[config.mk]
export PLATFORM = asap7
export DESIGN_NAME = hpc1_mul_stream_flat
export DESIGN_NICKNAME = d
export VERILOG_FILES = /design/src/rtl/hpc1_mul_stream_pkg.sv /design/src/rtl/hpc1_mul_stream_if.sv /design/src/rtl/hpc1_mul_stream_lane.sv /design/src/rtl/hpc1_mul_stream.sv /design/src/flat_wrapper.sv
export SDC_FILE = /design/constraint.sdc
export NUM_CORES = 1
export LEC_CHECK = 0
export BUFFER_PORTS_ARGS = -buffer_cell BUFx2_ASAP7_75t_R
export CORE_MARGIN = 1.2
export CORE_UTILIZATION = 39
export CORNER = TC
export DETAILED_ROUTE_END_ITERATION = 10
export GPL_TIMING_DRIVEN = 1
export PLACE_DENSITY = 0.68
export SYNTH_ARGS = -nofsm -noshare
export SYNTH_HDL_FRONTEND = slang
export SYNTH_SLANG_ARGS = --single-unit
export TNS_END_PERCENT = 50
[constraint.sdc]
# times in ps, capacitances in fF
create_clock -name in_clock -period 275 [get_ports in_clock]
set_clock_uncertainty 15 [all_clocks]
set_input_delay 41.25 -clock in_clock [delete_from_list [all_inputs] [get_ports in_clock]]
set_output_delay 41.25 -clock in_clock [all_outputs]
set_load 2 [all_outputs]
[src/rtl/hpc1_mul_stream_pkg.sv]
// hpc1_mul_stream_pkg: shared constants and GF(2^n) helpers for the HPC1 stream multiplier
// Contents: pipeline base latency, cross-term randomness indexing
// (num_quad/qindex), field polynomial selection and the generic
// shift-and-add field multiplier used by every lane.
package hpc1_mul_stream_pkg;
  localparam int HPC1_STREAM_LATENCY_BASE = 2;
  function automatic int num_quad(int n);
    return n * (n - 1) / 2;
  endfunction
  // One random element per unordered share pair; (i,j) and (j,i) share it so it cancels on compression.
  function automatic int qindex(int i, int j, int n);
    int lo, hi;
    lo = i < j ? i : j;
    hi = i < j ? j : i;
    return i == j ? 0 : lo * n - lo * (lo + 1) / 2 + hi - lo - 1;
  endfunction
  // Irreducible polynomial including the x^w term; width 8 is the AES polynomial.
  function automatic logic [31:0] field_poly(int w);
    return w == 2 ? 32'h7 : w == 3 ? 32'hb : w == 4 ? 32'h13 : w == 5 ? 32'h25 :
           w == 6 ? 32'h43 : w == 7 ? 32'h83 : 32'h11b;
  endfunction
  function automatic logic [31:0] generic_mul(logic [31:0] a, logic [31:0] b, int w);
    logic [31:0] acc, x, poly;
    acc = '0;
    x = a;
    poly = field_poly(w);
    for (int k = 0; k < 32; k++)
      if (k < w) begin
        acc ^= b[k] ? x : '0;
        x = (x << 1) ^ (x[w-1] ? poly : '0);
      end
    return acc;
  endfunction
endpackage

[src/rtl/hpc1_mul_stream_if.sv]
// hpc1_mul_stream_if: valid/ready stream bundle for the HPC1 multiplier
// Signals: in_valid/out_ready (input handshake), in_a/in_b/in_r/in_p (shared
// operands and randomness), out_valid/in_ready (output handshake), out_c (shared product).
// Modports: master = upstream/downstream environment, slave = multiplier.
interface hpc1_mul_stream_if
  import hpc1_mul_stream_pkg::*;
#(
  parameter int NUM_SHARES = 2,
  parameter int BIT_WIDTH  = 2,
  parameter int NUM_LANES  = 1
);
  localparam int SW = NUM_LANES * NUM_SHARES * BIT_WIDTH;
  localparam int PW = NUM_LANES * num_quad(NUM_SHARES) * BIT_WIDTH;
  logic          in_valid, out_ready, out_valid, in_ready;
  logic [SW-1:0] in_a, in_b, in_r, out_c;
  logic [PW-1:0] in_p;
  modport master (
    output in_valid, in_a, in_b, in_r, in_p, in_ready,
    input  out_ready, out_valid, out_c
  );
  modport slave (
    input  in_valid, in_a, in_b, in_r, in_p, in_ready,
    output out_ready, out_valid, out_c
  );
endinterface

[src/rtl/hpc1_mul_stream_lane.sv]
// hpc1_mul_stream_lane: one lane's stage-1 (refresh/capture) and stage-2 (cross products) datapath
// Ports: clk, rst_n (async active-low), en1 (stage-1 load), en2 (stage-2 load),
// a/b/r (shared operands and refresh mask), p (cross-term randomness),
// c (compressed shared product taken from the stage-2 registers).
module hpc1_mul_stream_lane
  import hpc1_mul_stream_pkg::*;
#(
  parameter int NUM_SHARES = 2,
  parameter int BIT_WIDTH  = 2
) (
  input  logic                                     clk,
  input  logic                                     rst_n,
  input  logic                                     en1,
  input  logic                                     en2,
  input  logic [NUM_SHARES*BIT_WIDTH-1:0]          a,
  input  logic [NUM_SHARES*BIT_WIDTH-1:0]          b,
  input  logic [NUM_SHARES*BIT_WIDTH-1:0]          r,
  input  logic [num_quad(NUM_SHARES)*BIT_WIDTH-1:0] p,
  output logic [NUM_SHARES*BIT_WIDTH-1:0]          c
);
  localparam int NQ = num_quad(NUM_SHARES);
  typedef logic [BIT_WIDTH-1:0] elem_t;
  typedef elem_t [NUM_SHARES-1:0] share_vec_t;
  share_vec_t                   a_ref, b_q;
  elem_t      [NQ-1:0]          p_q;
  share_vec_t [NUM_SHARES-1:0]  t_d, t_q;
  always_ff @(posedge clk or negedge rst_n)
    if (!rst_n) begin
      a_ref <= '0;
      b_q   <= '0;
      p_q   <= '0;
    end else if (en1) begin
      a_ref <= a ^ r;
      b_q   <= b;
      p_q   <= p;
    end
  always_comb begin
    t_d = '0;
    for (int i = 0; i < NUM_SHARES; i++)
      for (int j = 0; j < NUM_SHARES; j++)
        t_d[i][j] = elem_t'(generic_mul(32'(a_ref[i]), 32'(b_q[j]), BIT_WIDTH)) ^
                    (i != j ? p_q[qindex(i, j, NUM_SHARES)] : '0);
  end
  // Every share term is registered before compression so no share mixing happens through glitches upstream.
  always_ff @(posedge clk or negedge rst_n)
    if (!rst_n) t_q <= '0;
    else if (en2) t_q <= t_d;
  always_comb begin
    c = '0;
    for (int i = 0; i < NUM_SHARES; i++)
      for (int j = 0; j < NUM_SHARES; j++)
        c[i*BIT_WIDTH +: BIT_WIDTH] ^= t_q[i][j];
  end
endmodule

[src/rtl/hpc1_mul_stream.sv]
// hpc1_mul_stream: pipelined multi-lane HPC1 masked GF(2^BIT_WIDTH) multiplier with valid/ready back-pressure
// Ports: in_clock (rising edge), in_reset (async active-low), bus (slave modport:
// in_valid/out_ready accept side, in_a/in_b/in_r/in_p operands and randomness,
// out_valid/in_ready output side, out_c shared product per lane).
// Option: define HPC1_STREAM_OUT_REG_EN to register the compressed shares
// (latency 3, glitch-free out_c); default build has latency 2.
module hpc1_mul_stream
  import hpc1_mul_stream_pkg::*;
#(
  parameter int NUM_SHARES = 2,
  parameter int BIT_WIDTH  = 2,
  parameter int NUM_LANES  = 1
) (
  input  logic              in_clock,
  input  logic              in_reset,
  hpc1_mul_stream_if.slave  bus
);
  localparam int SW = NUM_SHARES * BIT_WIDTH;
  localparam int PW = num_quad(NUM_SHARES) * BIT_WIDTH;
  logic                    v1, v2, acc2, down2, adv1, accept;
  logic [NUM_LANES*SW-1:0] c2;
  // acc2: stage 2 can take new data; down2: whatever follows stage 2 can take its data.
  assign acc2 = !v2 || down2;
  assign adv1 = v1 && acc2;
  assign bus.out_ready = !v1 || acc2;
  assign accept = bus.in_valid && bus.out_ready;
  always_ff @(posedge in_clock or negedge in_reset)
    if (!in_reset) begin
      v1 <= 1'b0;
      v2 <= 1'b0;
    end else begin
      v1 <= accept || (v1 && !acc2);
      v2 <= v1 || (v2 && !down2);
    end
  for (genvar g = 0; g < NUM_LANES; g++) begin : g_lane
    hpc1_mul_stream_lane #(
      .NUM_SHARES(NUM_SHARES),
      .BIT_WIDTH (BIT_WIDTH)
    ) u_lane (
      .clk  (in_clock),
      .rst_n(in_reset),
      .en1  (accept),
      .en2  (adv1),
      .a    (bus.in_a[g*SW +: SW]),
      .b    (bus.in_b[g*SW +: SW]),
      .r    (bus.in_r[g*SW +: SW]),
      .p    (bus.in_p[g*PW +: PW]),
      .c    (c2[g*SW +: SW])
    );
  end
`ifdef HPC1_STREAM_OUT_REG_EN
  logic                    v3;
  logic [NUM_LANES*SW-1:0] c3;
  assign down2 = !v3 || bus.in_ready;
  always_ff @(posedge in_clock or negedge in_reset)
    if (!in_reset) begin
      v3 <= 1'b0;
      c3 <= '0;
    end else begin
      v3 <= v2 || (v3 && !bus.in_ready);
      if (v2 && down2) c3 <= c2;
    end
  assign bus.out_valid = v3;
  assign bus.out_c = c3;
`else
  assign down2 = bus.in_ready;
  assign bus.out_valid = v2;
  assign bus.out_c = c2;
`endif
endmodule

[src/flat_wrapper.sv]
// flat-port wrapper written by rule: the top's interface ports become plain ports
module hpc1_mul_stream_flat import hpc1_mul_stream_pkg::*;
#(
  parameter int NUM_SHARES = 2,
  parameter int BIT_WIDTH  = 2,
  parameter int NUM_LANES  = 1
)
  (in_clock, in_reset, bus_in_valid, bus_in_a, bus_in_b, bus_in_r, bus_in_p, bus_in_ready, bus_out_ready, bus_out_valid, bus_out_c);
  hpc1_mul_stream_if #(.NUM_SHARES(NUM_SHARES), .BIT_WIDTH(BIT_WIDTH), .NUM_LANES(NUM_LANES)) bus_i ();
  input  logic in_clock;
  input  logic in_reset;
  input wire logic [$bits(bus_i.in_valid)-1:0] bus_in_valid;
  input wire logic [$bits(bus_i.in_a)-1:0] bus_in_a;
  input wire logic [$bits(bus_i.in_b)-1:0] bus_in_b;
  input wire logic [$bits(bus_i.in_r)-1:0] bus_in_r;
  input wire logic [$bits(bus_i.in_p)-1:0] bus_in_p;
  input wire logic [$bits(bus_i.in_ready)-1:0] bus_in_ready;
  output wire logic [$bits(bus_i.out_ready)-1:0] bus_out_ready;
  output wire logic [$bits(bus_i.out_valid)-1:0] bus_out_valid;
  output wire logic [$bits(bus_i.out_c)-1:0] bus_out_c;
  assign bus_i.in_valid = bus_in_valid;
  assign bus_i.in_a = bus_in_a;
  assign bus_i.in_b = bus_in_b;
  assign bus_i.in_r = bus_in_r;
  assign bus_i.in_p = bus_in_p;
  assign bus_i.in_ready = bus_in_ready;
  assign bus_out_ready = bus_i.out_ready;
  assign bus_out_valid = bus_i.out_valid;
  assign bus_out_c = bus_i.out_c;
  hpc1_mul_stream #(.NUM_SHARES(NUM_SHARES), .BIT_WIDTH(BIT_WIDTH), .NUM_LANES(NUM_LANES)) u_core (.in_clock(in_clock), .in_reset(in_reset), .bus(bus_i));
endmodule
==> Word-level counts from Yosys, hierarchy flattened <==
Cells that the tools add are included.
{ "op_classes": {"add_sub_neg": 0, "mul": 0, "n_div": 0, "magnitude_cmp": 0, "eq_ne": 0, "n_shift": 0, "muxes": 10, "n_bitwise": 11, "n_reduce_logical": 12} }
{ "op_table": {"columns": ["cell", "count"], "rows": [
  ["$mux W2", 10],
  ["$xor A2 B2 Y2", 10],
  ["$logic_and A1 B1 Y1", 4],
  ["$logic_not A1 Y1", 4],
  ["$logic_or A1 B1 Y1", 4],
  ["$xor A4 B4 Y4", 1]
]} }
{ "totals": {"regBits": 20, "latchBits": 0, "ramBits": 0, "rom_bits": 0, "inputBits": 18, "out_inout_bits": 6, "word_cells": 44, "n_memories": 0} }

==> Depth between registers and ports, before layout <==
Gate-level depths: netlist (run 1).
{ "depth": {"ltp_word": 5, "ltp_mapped": 6, "depth_no_buf": 4} }

==> Hierarchy <==
From an unflattened synthesis (run 1), not the netlist that was laid out.
{ "unflattened": {"cells_unflattened": 131, "area_unflattened_um2": 19.158} }
{ "modules_own_cells": {"columns": ["module", "instances", "cells_per_inst", "area_per_inst_um2", "seq_area_each_um2"], "rows": [
  ["hpc1_mul_stream_lane", 1, 119, 17.481, 6.823],
  ["hpc1_mul_stream", 1, 12, 1.677, 0.758]
]} }

==> Worst setup path after synthesis (run 1) <==
No wires, ideal clock.
{ "synth_timing": {"path_kind": "flip-flop to flip-flop", "from": "register u_core.v2, in the netlist u_core.bus.out_valid", "to": "register u_core.g_lane[0].u_lane.t_q[5] (netlist name)", "setup_time_ps": 8.5, "arrival_ps": 214.7, "required_time_ps": 251.5, "setup_slack_ps": 36.8, "stages_incl_launch_ff": 6, "n_path_buf": 1, "period_less_slack_ps": 238.2, "path_cell_list": "DFFASRHQNx1 NOR2x2 OR2x2 BUFx6f OR5x1 OA211x2"} }
{ "synth_via": {"elab_chain_len": 3} }
{ "synth_rtl": {"columns": ["element", "line", "text"], "rows": [
  ["from (decl)", "hpc1_mul_stream.sv:20", "logic v1, v2, acc2, down2, adv1, accept;"],
  ["from (signal assigned)", "hpc1_mul_stream.sv:33", "v2 <= v1 || (v2 && !down2);"],
  ["$logic_not A1 Y1", "hpc1_mul_stream.sv:23", "assign acc2 = !v2 || down2;"],
  ["$logic_or A1 B1 Y1", "hpc1_mul_stream.sv:23", null],
  ["$logic_and A1 B1 Y1", "hpc1_mul_stream.sv:24", "assign adv1 = v1 && acc2;"],
  ["to (signal assigned)", "hpc1_mul_stream_lane.sv:47", "else if (en2) t_q <= t_d;"],
  ["to (decl)", "hpc1_mul_stream_lane.sv:26", "share_vec_t [NUM_SHARES-1:0] t_d, t_q;"]
]} }
Every way passes these cells.
A chain may end at the register's enable or synchronous reset.

==> Worst setup path after layout (run 1) <==
{ "layout_timing": {"from": "register u_core.v1", "to": "output port bus_out_ready"} }
{ "layout_via": {"elab_chain_len": 2} }
{ "layout_rtl": {"columns": ["element", "line", "text"], "rows": [
  ["from (decl)", "hpc1_mul_stream.sv:20", null],
  ["from (signal assigned)", "hpc1_mul_stream.sv:32", "v1 <= accept || (v1 && !acc2);"],
  ["$logic_not A1 Y1", "hpc1_mul_stream.sv:25", "assign bus.out_ready = !v1 || acc2;"],
  ["$logic_or A1 B1 Y1", "hpc1_mul_stream.sv:25", null],
  ["to (decl)", "flat_wrapper.sv:18", "output wire logic [$bits(bus_i.out_ready)-1:0] bus_out_ready;"]
]} }
Every way passes these cells.

==> impl_summary.md, run 1 <==
Yosys
The number of warnings printed during yosys synthesis is 1. The share of synthesized area in the top cell type comes to 41.4%. DFFASRHQNx1_ASAP7_75t_R is the most common cell in the netlist.

The most common flop cell mapped by yosys is DFFASRHQNx1_ASAP7_75t_R. The post-synthesis cell area is 18.3 µm². The area share of xor/xnor cells in the synthesized design is 11.4%.

The sequential cell area fraction in the yosys report is 41.4%. The share of flip-flops with an asynchronous set or reset after synthesis is 100%. By area the synthesized netlist is led by DFFASRHQNx1_ASAP7_75t_R 41%, XOR2x2_ASAP7_75t_R 7.0%, NAND2x1_ASAP7_75t_R 6.2%. The synthesized netlist devotes 18.9% of its cell area to compound gates. The post-synthesis cell type with the largest combined area is DFFASRHQNx1_ASAP7_75t_R. A synthesized cell averages 0.145 µm².

After synthesis, the most frequently instantiated cells are 20 x DFFASRHQNx1_ASAP7_75t_R, 13 x NAND2x1_ASAP7_75t_R, 11 x AO21x1_ASAP7_75t_R, 11 x INVx1_ASAP7_75t_R, 11 x OA21x2_ASAP7_75t_R. The number of instances in the synthesized netlist is 126. The main combinational cell family by area after synthesis is simple AND/OR/NAND/NOR gates. The number of flip-flops and latches in the synthesized netlist is 20. Summing the areas of all fa, ha and maj instances in the mapped netlist gives 0% of the synthesized area.

In this run, distinct cell masters in the synthesized netlist total 24. After Yosys synthesis, and, or, nand and nor cells account for 22.2% of the synthesized area.

Worst setup path
The type of the worst setup path is reg2out. In this design, the stage delay of the slowest critical-path cell is 66 ps. Among cell families on the critical path, the largest total delay comes from flip-flops. The startpoint type of the worst setup path is a flop. The worst setup path is captured at an output pin. The top fanout value on the critical path is 8. The signal arrival time at the worst endpoint is 204 ps. The number of buffers and inverters on the critical path is 2.

The terminus of the critical flop-to-flop path is u_core.g_lane[0].u_lane.t_q[3]. The cell at the slowest stage of the critical path is DFFASRHQNx1_ASAP7_75t_R. Traced cell by cell, the critical path runs through OR3x2 > BUFx3 > BUFx2. Setup slack on the worst reg-to-reg path comes out at 21 ps. The endpoint required time on the critical path is 219 ps. For the worst flop-to-flop path, the logic depth is 7. In this run the critical register-to-register path is launched from u_core.bus.out_valid.

STA
The count of final hold-check violations is 0. The pin slew with the least headroom to its limit is 89.9 ps. Setup repair after global routing left no endpoint under its margin. The highest attainable clock frequency is 3.85 GHz. After routing, the total negative slack on setup checks comes to 0 ps. The final number of setup-violating endpoints is 0. The final hold slack is 0.613 ps.

The post-route fraction of the period consumed by the critical path is 94.5%. The count of pins over their slew limit is 0. The worst relative slew slack is 71.9%.

The final period demand of the worst path is 260 ps.

Placement
The placed instances occupy a cell area of 21.9 µm². The estimated wirelength of the detail-placed design is 252 µm. The congestion estimate from routability-driven global placement came to 0.481. The quantity of I/O buffers inserted on ports is 23.

Power and ir drop
The reported net switching power is 0.0964 mW. Of the total power, the share spent switching nets is 33.5%. After layout, the design draws a total of 0.288 mW.

The power density over the cells is 12,600 mW/mm². The relative contribution of combinational cells to total power is 45.3%. The leakage dissipation is 14.6 nW. Across the VDD grid, the largest voltage drop is 2.34 mV. Sequential cells account for 42.4% of the total power. The clock network burns 12.4% of the power. The internal portion of the total power is 0.191 mW.

Drt
The first detailed-routing pass ran for 2 iterations. The final wirelength is 307 µm. The vias after detailed routing is 1,267.

After detailed routing, the average wire length per cell comes to 1.36 µm. The final antenna-violating net count is 0. In the routed layout, each cell is associated on average with a via count of 5.63.

In this run, the number of DRC markers left after iteration 0 of detailed routing was 18. The number of remaining DRC errors is 0.

Floorplan
The total area inside the core boundary comes to 44.1 µm². The row count is 24. The die is 9.25 µm tall. The effective utilization at floorplan is 41.5%. The floorplan step defined a die boundary enclosing 85.6 µm².

The width of the die is 9.25 µm. In this run the count of I/O pins placed on the die edge is 24.

Final layout
Fill cells in the final layout number 235. Compared with the post-synthesis result, the final layout area differs by 25.1%. The number of diodes is 0. The post-route netlist has 44.1% of its cells at a drive strength greater than 1. The final-stage net count is 197.

Summing all flip-flop and latch instances after layout gives 7.58 µm². Summing all non-filler instances in the final layout gives an area of 22.9 µm². The multi-input logic area is 9.62 µm².

CTS
The number of buffers inserted during clock tree synthesis is 3. The clock tree from TritonCTS is done. The clock reaches the later pin of the worst-skew pair after 45 ps. The clock passes through at most 2 buffers. CTS built an H-tree with a depth of 1.

The clock edge transition at the registers on the reported setup and hold paths is 31 ps. The clock net in this run drives a total of 20 sinks. Clock tree synthesis selected as its root buffer the cell BUFx2_ASAP7_75t_R.

Worst hold path
The worst hold path class is in2async.

Flow run
The tool flagged a number of max-cap violations equal to 0.

Global route
For this run the aggregate overflow at the end of global routing stands at 0. Global routing used 4.73% of the available tracks across all layers. The largest net degree at the start of global routing is 21. The first-pass GRT wire length is 535 µm. The via count of the first global-routing pass came to 1,238.

Outcome
The run finished with clean final reports.
## metrics by stage
| step | util, % | setup slack, ps | instances |
|---|---|---|---|
| floorplan | - | 36.8 | 145 |
| global placement | 49.8 | 31.8 | 213 |
| detailed placement | 49.8 | 27.3 | 213 |
| CTS | 51.1 | 2.47 | 221 |
| global route | 52.0 | 6.02 | 225 |
| finish | 52.0 | 15.1 | 225 |
## worst max-delay path by stage
stage | start | endpoint | slack [ps] | depth (start not counted)
final | u_core.v1 | bus_out_ready | 15 | 3
after global routing | u_core.v1 | bus_out_ready | 6 | 3
after CTS | u_core.v1 | bus_out_ready | 2 | 3
after detailed placement | u_core.bus.out_valid | u_core.g_lane[0].u_lane.a_ref[2] | 27 | 3
after global placement | u_core.g_lane[0].u_lane.a_ref[2] | u_core.g_lane[0].u_lane.t_q[5] | 32 | 4
after floorplan | u_core.bus.out_valid | u_core.g_lane[0].u_lane.t_q[5] | 37 | 5
## metal layers
metal	wire [µm]	vias up	GRT usage, %
M7	0	-	0
M6	0	0	0
M5	7	0	1.51
M4	34	8	2.20
M3	144	64	9.05
M2	121	686	10.3
M1	-	509	-
## cells by family after synthesis
logic type / Yosys count
buffers and inverters: 17
AO/OA/AOI/OAI: 32
AND/OR/NAND/NOR: 43
flip-flops: 20
XOR/XNOR: 13
other: 1
## flip-flops by register name, indices dropped and copies added (netlist names)
signal,cells
u_core.bus.out_valid,1
u_core.g_lane.u_lane.t_q,8
u_core.v1,1
u_core.g_lane.u_lane.p_q,2
u_core.g_lane.u_lane.a_ref,4
u_core.g_lane.u_lane.b_q,4
## worst register-to-register path: cells and delay by family (launching register included)
| family | cells | stage delay [ps] |
|---|---|---|
| buf+inv | 3 | 70 |
| flops | 1 | 65 |
| simple gates | 4 | 92 |
## repair_timing
item	in CTS	in global routing
endpoints found under the hold margin	23	0
pin swaps	0	1
resized for setup	0	1
endpoints found under the setup margin	1	1
hold buffers	4	0
setup buffers	1	4
## layout by cell type (no fill, tap or decap), drive strengths merged, types with 2 or more instances in the layout
cell type	netlist	routed
INV	11	11
OAI21	2	2
OA211	6	6
AND3	10	10
TIEHI	1	20
OA21	11	11
NOR3	2	2
NOR2	4	4
XOR2	8	8
OR2	5	5
OR3	3	3
OR5	2	2
BUF	6	38
OA31	2	2
DFFASRHQN	20	20
AND4	2	2
XNOR2	5	5
NAND2	13	13
AO21	11	11
## power groups by stage
stage | clock (mW) | combinational, mW | sequential (mW)
6_report | 0.0356 | 0.130 | 0.122
3_5_place_dp | 0 | 0.127 | 0.125
2_1_floorplan | 0 | 0.105 | 0.121
3_3_place_gp | 0 | 0.126 | 0.125
5_1_grt | 0.0393 | 0.138 | 0.124
4_1_cts | 0.0370 | 0.129 | 0.122
## layout make-up
cell class,count,area share [%]
clock buffer,3,0.955
sequential,20,33.1
tie,20,3.82
inverter,11,2.10
multi-input combinational,88,42.0
tap,48,6.11
timing repair buffer,35,11.9
Power figures use the tool's default switching activity.
==> run 2: changes to the inputs <==
--- a/config.mk
+++ b/config.mk
@@ -11,7 +11,9 @@
 export CORNER = TC
 export DETAILED_ROUTE_END_ITERATION = 10
 export GPL_TIMING_DRIVEN = 1
-export PLACE_DENSITY = 0.68
+export PLACE_DENSITY_LB_ADDON = 0.05
+export SKIP_CTS_REPAIR_TIMING = 1
+export SLEW_MARGIN = 20
 export SYNTH_ARGS = -nofsm -noshare
 export SYNTH_HDL_FRONTEND = slang
 export SYNTH_SLANG_ARGS = --single-unit
==> run 2 against run 1 <==
Compared with the run above:
- cell count rose by 0.44%
- flip-flop and latch count stayed put
- critical path depth unchanged
- sequential power is essentially flat
- sequential share of layout area is 0.19 points lower
==> impl_summary.md, run 2 (synthesized netlist as in run 1, its figures left out) <==
Outcome
The flow ran to the end, and the final reports show no timing, DRC or antenna violations.

STA
The final number of setup-violating endpoints is 0. The worst relative slew slack is 74.0%. In the finished design, the share of the clock period the worst path needs comes to 97.3%. The count of final hold-check violations came to 0.

Static timing analysis puts the maximum clock frequency at 3.74 GHz. The tightest hold path in the finished design has a slack of 3.68 ps. The final period demand of the worst path is 267 ps. The count of pins over their slew limit is 0. For the pin with the worst max-slew slack, the measured transition is 83.0 ps.

Flow run
The count of maximum capacitance violations is 0.

CTS
Clock-pin slew was measured on the worst setup and hold paths at 35 ps. In this run the number of H-tree levels came out at 1. The total clock sinks is 20. The tree is rooted in a BUFx2_ASAP7_75t_R. The largest buffer count on any clock path is 2. The number of buffers inserted during clock tree synthesis is 3. The clock tree from TritonCTS is done. The later-pin clock latency in the skew report is 47 ps.

Worst setup path
The worst register-to-register path has a depth of 6. The worst setup path is captured at an output pin. The type of the worst setup path is reg2out. The reg-to-reg critical path startpoint is u_core.bus.out_valid. The register-to-register path setup slack is 26 ps.

Data arrives at the worst endpoint at 211 ps. The startpoint type of the worst setup path is a flop. For this design, the slowest cell found on the critical path is DFFASRHQNx1_ASAP7_75t_R.

Along the worst path, the maximum fanout reaches 10. Among cell families on the critical path, the largest total delay comes from flip-flops. The number of buffer and inverter stages on the critical path is 2. The highest cell delay on the worst timing path is 72 ps. The endpoint required time on the critical path is 219 ps. Traced cell by cell, the critical path runs through OR3x1 > BUFx6f > BUFx2. The worst register-to-register path ends at u_core.g_lane[0].u_lane.t_q[1].

Final layout
The top cell types in the final layout, fill and taps aside, are 32 x BUFx2_ASAP7_75t_R, 20 x DFFASRHQNx1_ASAP7_75t_R, 20 x TIEHIx1_ASAP7_75t_R, 13 x NAND2x1_ASAP7_75t_R. More flip-flops sit in one register than any other, and that register is u_core.g_lane.u_lane.t_q. The post-route netlist has 43.8% of its cells at a drive strength greater than 1. Compared with the post-synthesis result, the final layout area differs by 25.8%.

The largest registers in the layout are u_core.g_lane.u_lane.t_q (8), u_core.g_lane.u_lane.a_ref (4), u_core.g_lane.u_lane.b_q (4). The final layout contains 197 nets. The register with the most flip-flops in the layout has 8 of them.

The most frequent standard cell in the layout excluding fill and tap cells is BUFx2_ASAP7_75t_R. For this run, the number of standard cells in the final layout without fillers is 226. Summing all non-filler instances in the final layout gives an area of 23.0 µm².

The post-layout utilization of the core is 52.2%. The number of diodes is 0.

Floorplan
The width of the die is 9.25 µm. The initialized floorplan defines 24 standard-cell rows. In this run the vertical extent of the chip is 9.25 µm. The initial utilization of the core area, before any placement, comes to 41.5%.

The area of the die is 85.6 µm². The boundary pin count is 24. In this run the standard cell core region covers 44.1 µm².

Placement
Detailed placement finished with a half-perimeter wire length of 264 µm. Routability-driven placement finished with a final weighted congestion of 0.500. The quantity of I/O buffers inserted on ports is 23. The instance count after placement with tap cells included is 213. The cell area reported after detailed placement is 21.9 µm².

Power and ir drop
For this design the static power due to leakage is 14.8 nW. In this run the power density over the cells is 13,100 mW/mm². The total power after layout is 0.302 mW.

The worst IR drop on VDD is 2.21 mV.

Drt
Dividing the detail-routed wire length by the instance count gives 1.45 µm. The number of detailed-routing iterations run before antenna repair is 2. After detailed routing, the number of vias per cell comes to 5.55. In this run, the number of DRC markers left after iteration 0 of detailed routing was 15. In the routed design, unresolved DRC markers number 0. The final antenna-violating net count is 0. The final wirelength is 328 µm. For this block, the via count after detailed routing is 1,254.

Worst hold path
The min-delay analysis places its worst path in the category in2reg. The hold-critical path depth is 3. The startpoint of the tightest hold check path is bus_in_ready.

The end of the worst hold path is u_core.bus.out_valid.

Global route
The first global-routing pass estimated 540 µm of wire. Entering global routing, the biggest net connects 21 pins. The via count of the first global-routing pass is 1,171. The residual overflow from global routing is 0.

The total global routing track utilization is 4.79%.
## run 2: cell types whose count changed in the layout (fill, tap and decap cells not counted), sizes merged
cell / delta
BUF: +1
## run 2: per-layer routing
layer / vias to the layer above / wire [µm] / GRT usage [%]
M1: 510 / - / -
M2: 678 / 129 / 10.3
M3: 56 / 157 / 9.42
M4: 10 / 32 / 2.11
M5: 0 / 8 / 1.51
M6: 0 / 0 / 0
M7: - / 0 / 0
## run 2: report_power, final
group | total (mW) | internal, mW | switching, mW | leakage [nW]
registers | 0.122 | 0.101 | 0.0211 | 3.68
clock network | 0.0497 | 0.0234 | 0.0262 | 0.443
logic | 0.130 | 0.0784 | 0.0516 | 10.6
## run 2: tightest hold or removal path, delay by kind of cell
kind | cells | cell delay, ps
AOI/OAI and AO/OA | 1 | 11
buffers and inverters | 2 | 34
## run 2: area by class of cell
cell class,count,area (µm²)
clock buffers,4,0.394
fillers,258,21.1
inverters,11,0.481
multi-input cells,88,9.61
flip-flops and latches,20,7.58
well taps,48,1.40
tie cells,20,0.875
repair buffers,35,2.70
## run 2: through the flow
| stage | TNS (ps) | setup WS, ps |
|---|---|---|
| after global placement | 0 | 31.1 |
| after global routing | -1.32 | -1.32 |
| after floorplan | 0 | 36.8 |
| after CTS | -16.3 | -16.3 |
| after detailed placement | 0 | 30.8 |
| final | 0 | 7.53 |
## run 2: how the worst max path moves through the flow
stage | slack, ps | cells past startpoint | start | to
global route | -1 | 3 | u_core.bus.out_valid | bus_out_ready
CTS | -16 | 3 | u_core.bus.out_valid | bus_out_ready
floorplan | 37 | 5 | u_core.bus.out_valid | u_core.g_lane[0].u_lane.t_q[5]
finish | 8 | 3 | u_core.bus.out_valid | bus_out_ready
global placement | 31 | 5 | u_core.bus.out_valid | u_core.g_lane[0].u_lane.t_q[1]
detailed placement | 31 | 5 | u_core.bus.out_valid | u_core.g_lane[0].u_lane.t_q[7]
==> run 3: changes to the inputs <==
--- a/config.mk
+++ b/config.mk
@@ -11,6 +11,7 @@
 export CORNER = TC
 export DETAILED_ROUTE_END_ITERATION = 10
 export GPL_TIMING_DRIVEN = 1
+export MAX_ROUTING_LAYER = M5
 export PLACE_DENSITY_LB_ADDON = 0.05
 export SKIP_CTS_REPAIR_TIMING = 1
 export SLEW_MARGIN = 20
==> run 3 against run 2 <==
Compared with the run above:
- power about the same
- critical path type unchanged
- global-route usage increased by 1.6 points
- register-to-register slack about the same
- hold slack improved by 0.74 ps
- critical path depth unchanged
- via count increased by 2.2%
- non-clock buffer count unchanged
- critical endpoint unchanged
- first-iteration DRC count decreased by 13%
- clock-buffer cell count unchanged
- largest cell class unchanged
- sequential share of layout area increased by 0.084 points
- maximum frequency increased by 0.57%
- sequential power about the same
- largest power group unchanged
==> impl_summary.md, run 3 (synthesized netlist as in run 1, its figures left out) <==
Outcome
The flow ran to the end, and the final reports show no timing, DRC or antenna violations.

Worst hold path
Along the worst hold path, the cell count comes to 3. The end of the worst hold path is u_core.bus.out_valid. The startpoint of the tightest hold check path is bus_in_ready. The worst hold path belongs to the class in2reg.

Worst setup path
For the worst setup path, the data required time is 219 ps. The top fanout value on the critical path is 10. The number of cells on the worst reg-to-reg path is 6. The terminus of the critical flop-to-flop path is u_core.g_lane[0].u_lane.t_q[1]. The startpoint type of the worst setup path is a flop. The startpoint identified for the worst register-to-register timing path is u_core.bus.out_valid. The signal arrival time at the worst endpoint is 210 ps.

Setup slack on the worst reg-to-reg path comes out at 27 ps. The element type at the critical path end is an output pin. The worst setup path is of the reg2out kind.

Placement
The quantity of I/O buffers inserted on ports is 23. Including well taps, the total number of placed cells is 213. The estimated wirelength of the detail-placed design is 265 µm. At the end of routability-driven placement, the weighted congestion stood at 0.542. The pre-CTS setup slack is 29.2 ps.

STA
The worst relative slew slack is 73.1%. Across all setup checks in the final design, the least slack found is 9.05 ps. At the pin with the least slew margin, the transition time is 86.1 ps. After layout, the minimum clock period comes to 266 ps.

The final hold slack is 4.42 ps. The final number of setup-violating endpoints is 0. For the final routed database, the setup TNS stands at 0 ps.

For this run, the top clock speed supported by timing is 3.76 GHz. The count of pins over their slew limit was 0. In the finished design, the share of the clock period the worst path needs comes to 96.7%. The count of final hold-check violations came to 0.

CTS
The CTS root buffer is BUFx2_ASAP7_75t_R. In this run the number of H-tree levels came out at 1. The number of buffers inserted during clock tree synthesis is 3.

Clock-pin slew was measured on the worst setup and hold paths at 34 ps. The clock reaches the later pin of the worst-skew pair after 46 ps. The total clock sinks is 20. In this run the deepest clock path goes through 2 buffers. TritonCTS built the clock tree.

Final layout
Leaving out fill and tap cells, the most frequent cells in the layout are 32 x BUFx2_ASAP7_75t_R, 20 x DFFASRHQNx1_ASAP7_75t_R, 20 x TIEHIx1_ASAP7_75t_R, 13 x NAND2x1_ASAP7_75t_R. Counting flops per register, the top entry is u_core.g_lane.u_lane.t_q. The layout cell share with drive strength beyond 1 is 43.8%. The library cell used most frequently in the layout, excluding fill and tap cells, is BUFx2_ASAP7_75t_R. The flip-flop count of the largest register after layout is 8. The post-layout utilization of the core is 52.1%. The repair_antennas step left the layout with diodes totalling 0. Once layout is complete, the cells apart from fillers number 226. The final-stage net count is 197. From synthesis to final layout, the design area changed by 25.5%. The largest registers in the layout are u_core.g_lane.u_lane.t_q (8), u_core.g_lane.u_lane.a_ref (4), u_core.g_lane.u_lane.b_q (4).

Floorplan
From bottom edge to top edge, the die measures 9.25 µm. The core area is 44.1 µm². For this configuration, the core starts out at a cell density of 41.5%. The row count is 24. The die is 9.25 µm wide. 24 I/O pins were placed. The area of the die is 85.6 µm².

Drt
The detail route stage leaves a number of antenna-violating nets equal to 0. In this run, the number of DRC markers left after iteration 0 of detailed routing was 13. The vias after detailed routing is 1,282. The mean routed wirelength per cell is 1.48 µm.

The number of detailed-routing iterations run before antenna repair is 2. The detailed-route vias per instance is 5.67. In the routed design, unresolved DRC markers number 0. The final wirelength is 335 µm.

Power and ir drop
The worst-case IR drop observed on VDD is 2.53 mV. The leakage dissipation is 14.6 nW. The power density over the cells is 13,100 mW/mm².

Global route
The first-pass GRT wire length is 553 µm. For this run, the total global-route usage over all layers was measured as 6.36%. The via count of the first global-routing pass is 1,196.

Entering global routing, the biggest net connects 21 pins. The residual overflow from global routing is 0.

Flow run
The count of maximum capacitance violations is 0.
## run 3: how the worst max path moves through the flow
| stage | startpoint | end | slack (ps) | depth (start not counted) |
|---|---|---|---|---|
| after detailed placement | u_core.bus.out_valid | u_core.g_lane[0].u_lane.t_q[1] | 29 | 5 |
| after floorplan | u_core.bus.out_valid | u_core.g_lane[0].u_lane.t_q[5] | 37 | 5 |
| after CTS | u_core.bus.out_valid | bus_out_ready | -17 | 3 |
| after global placement | u_core.bus.out_valid | u_core.g_lane[0].u_lane.t_q[1] | 31 | 5 |
| after global routing | u_core.bus.out_valid | bus_out_ready | -2 | 3 |
| final | u_core.bus.out_valid | bus_out_ready | 9 | 3 |
## run 3: power breakdown
part / switching (mW) / internal (mW) / leakage (nW)
clock: 0.0260 / 0.0234 / 0.443
sequential: 0.0211 / 0.101 / 3.68
combinational: 0.0519 / 0.0781 / 10.5
## run 3: final cells by class
class | instances | area, µm²
Sequential cell | 20 | 7.58
Inverter | 11 | 0.481
Tie cell | 20 | 0.875
Multi-Input combinational cell | 88 | 9.61
Fill cell | 258 | 21.1
Tap cell | 48 | 1.40
Timing Repair Buffer | 35 | 2.64
Clock buffer | 4 | 0.394
## run 3: critical path, cell delays in order, from the launching register on
cell,delay [ps]
DFFASRHQNx1_ASAP7_75t_R,71
OR3x1_ASAP7_75t_R,36
BUFx3_ASAP7_75t_R,28
BUFx2_ASAP7_75t_R,26
## run 3: per-layer routing
layer	global-route usage, %	wire, µm	share of wire (%)
M7	-	0	0
M5	1.56	8	2.4
M6	-	0	0
M2	11.3	143	43
M3	9.52	164	49
M4	1.36	19	5.7
## run 3: per-stage QoR
step	cell area (µm²)	total power, mW
2_1_floorplan	19.1	0.227
3_3_place_gp	21.9	0.252
3_5_place_dp	21.9	0.253
4_1_cts	22.3	0.301
5_1_grt	23.0	0.315
6_report	23.0	0.301
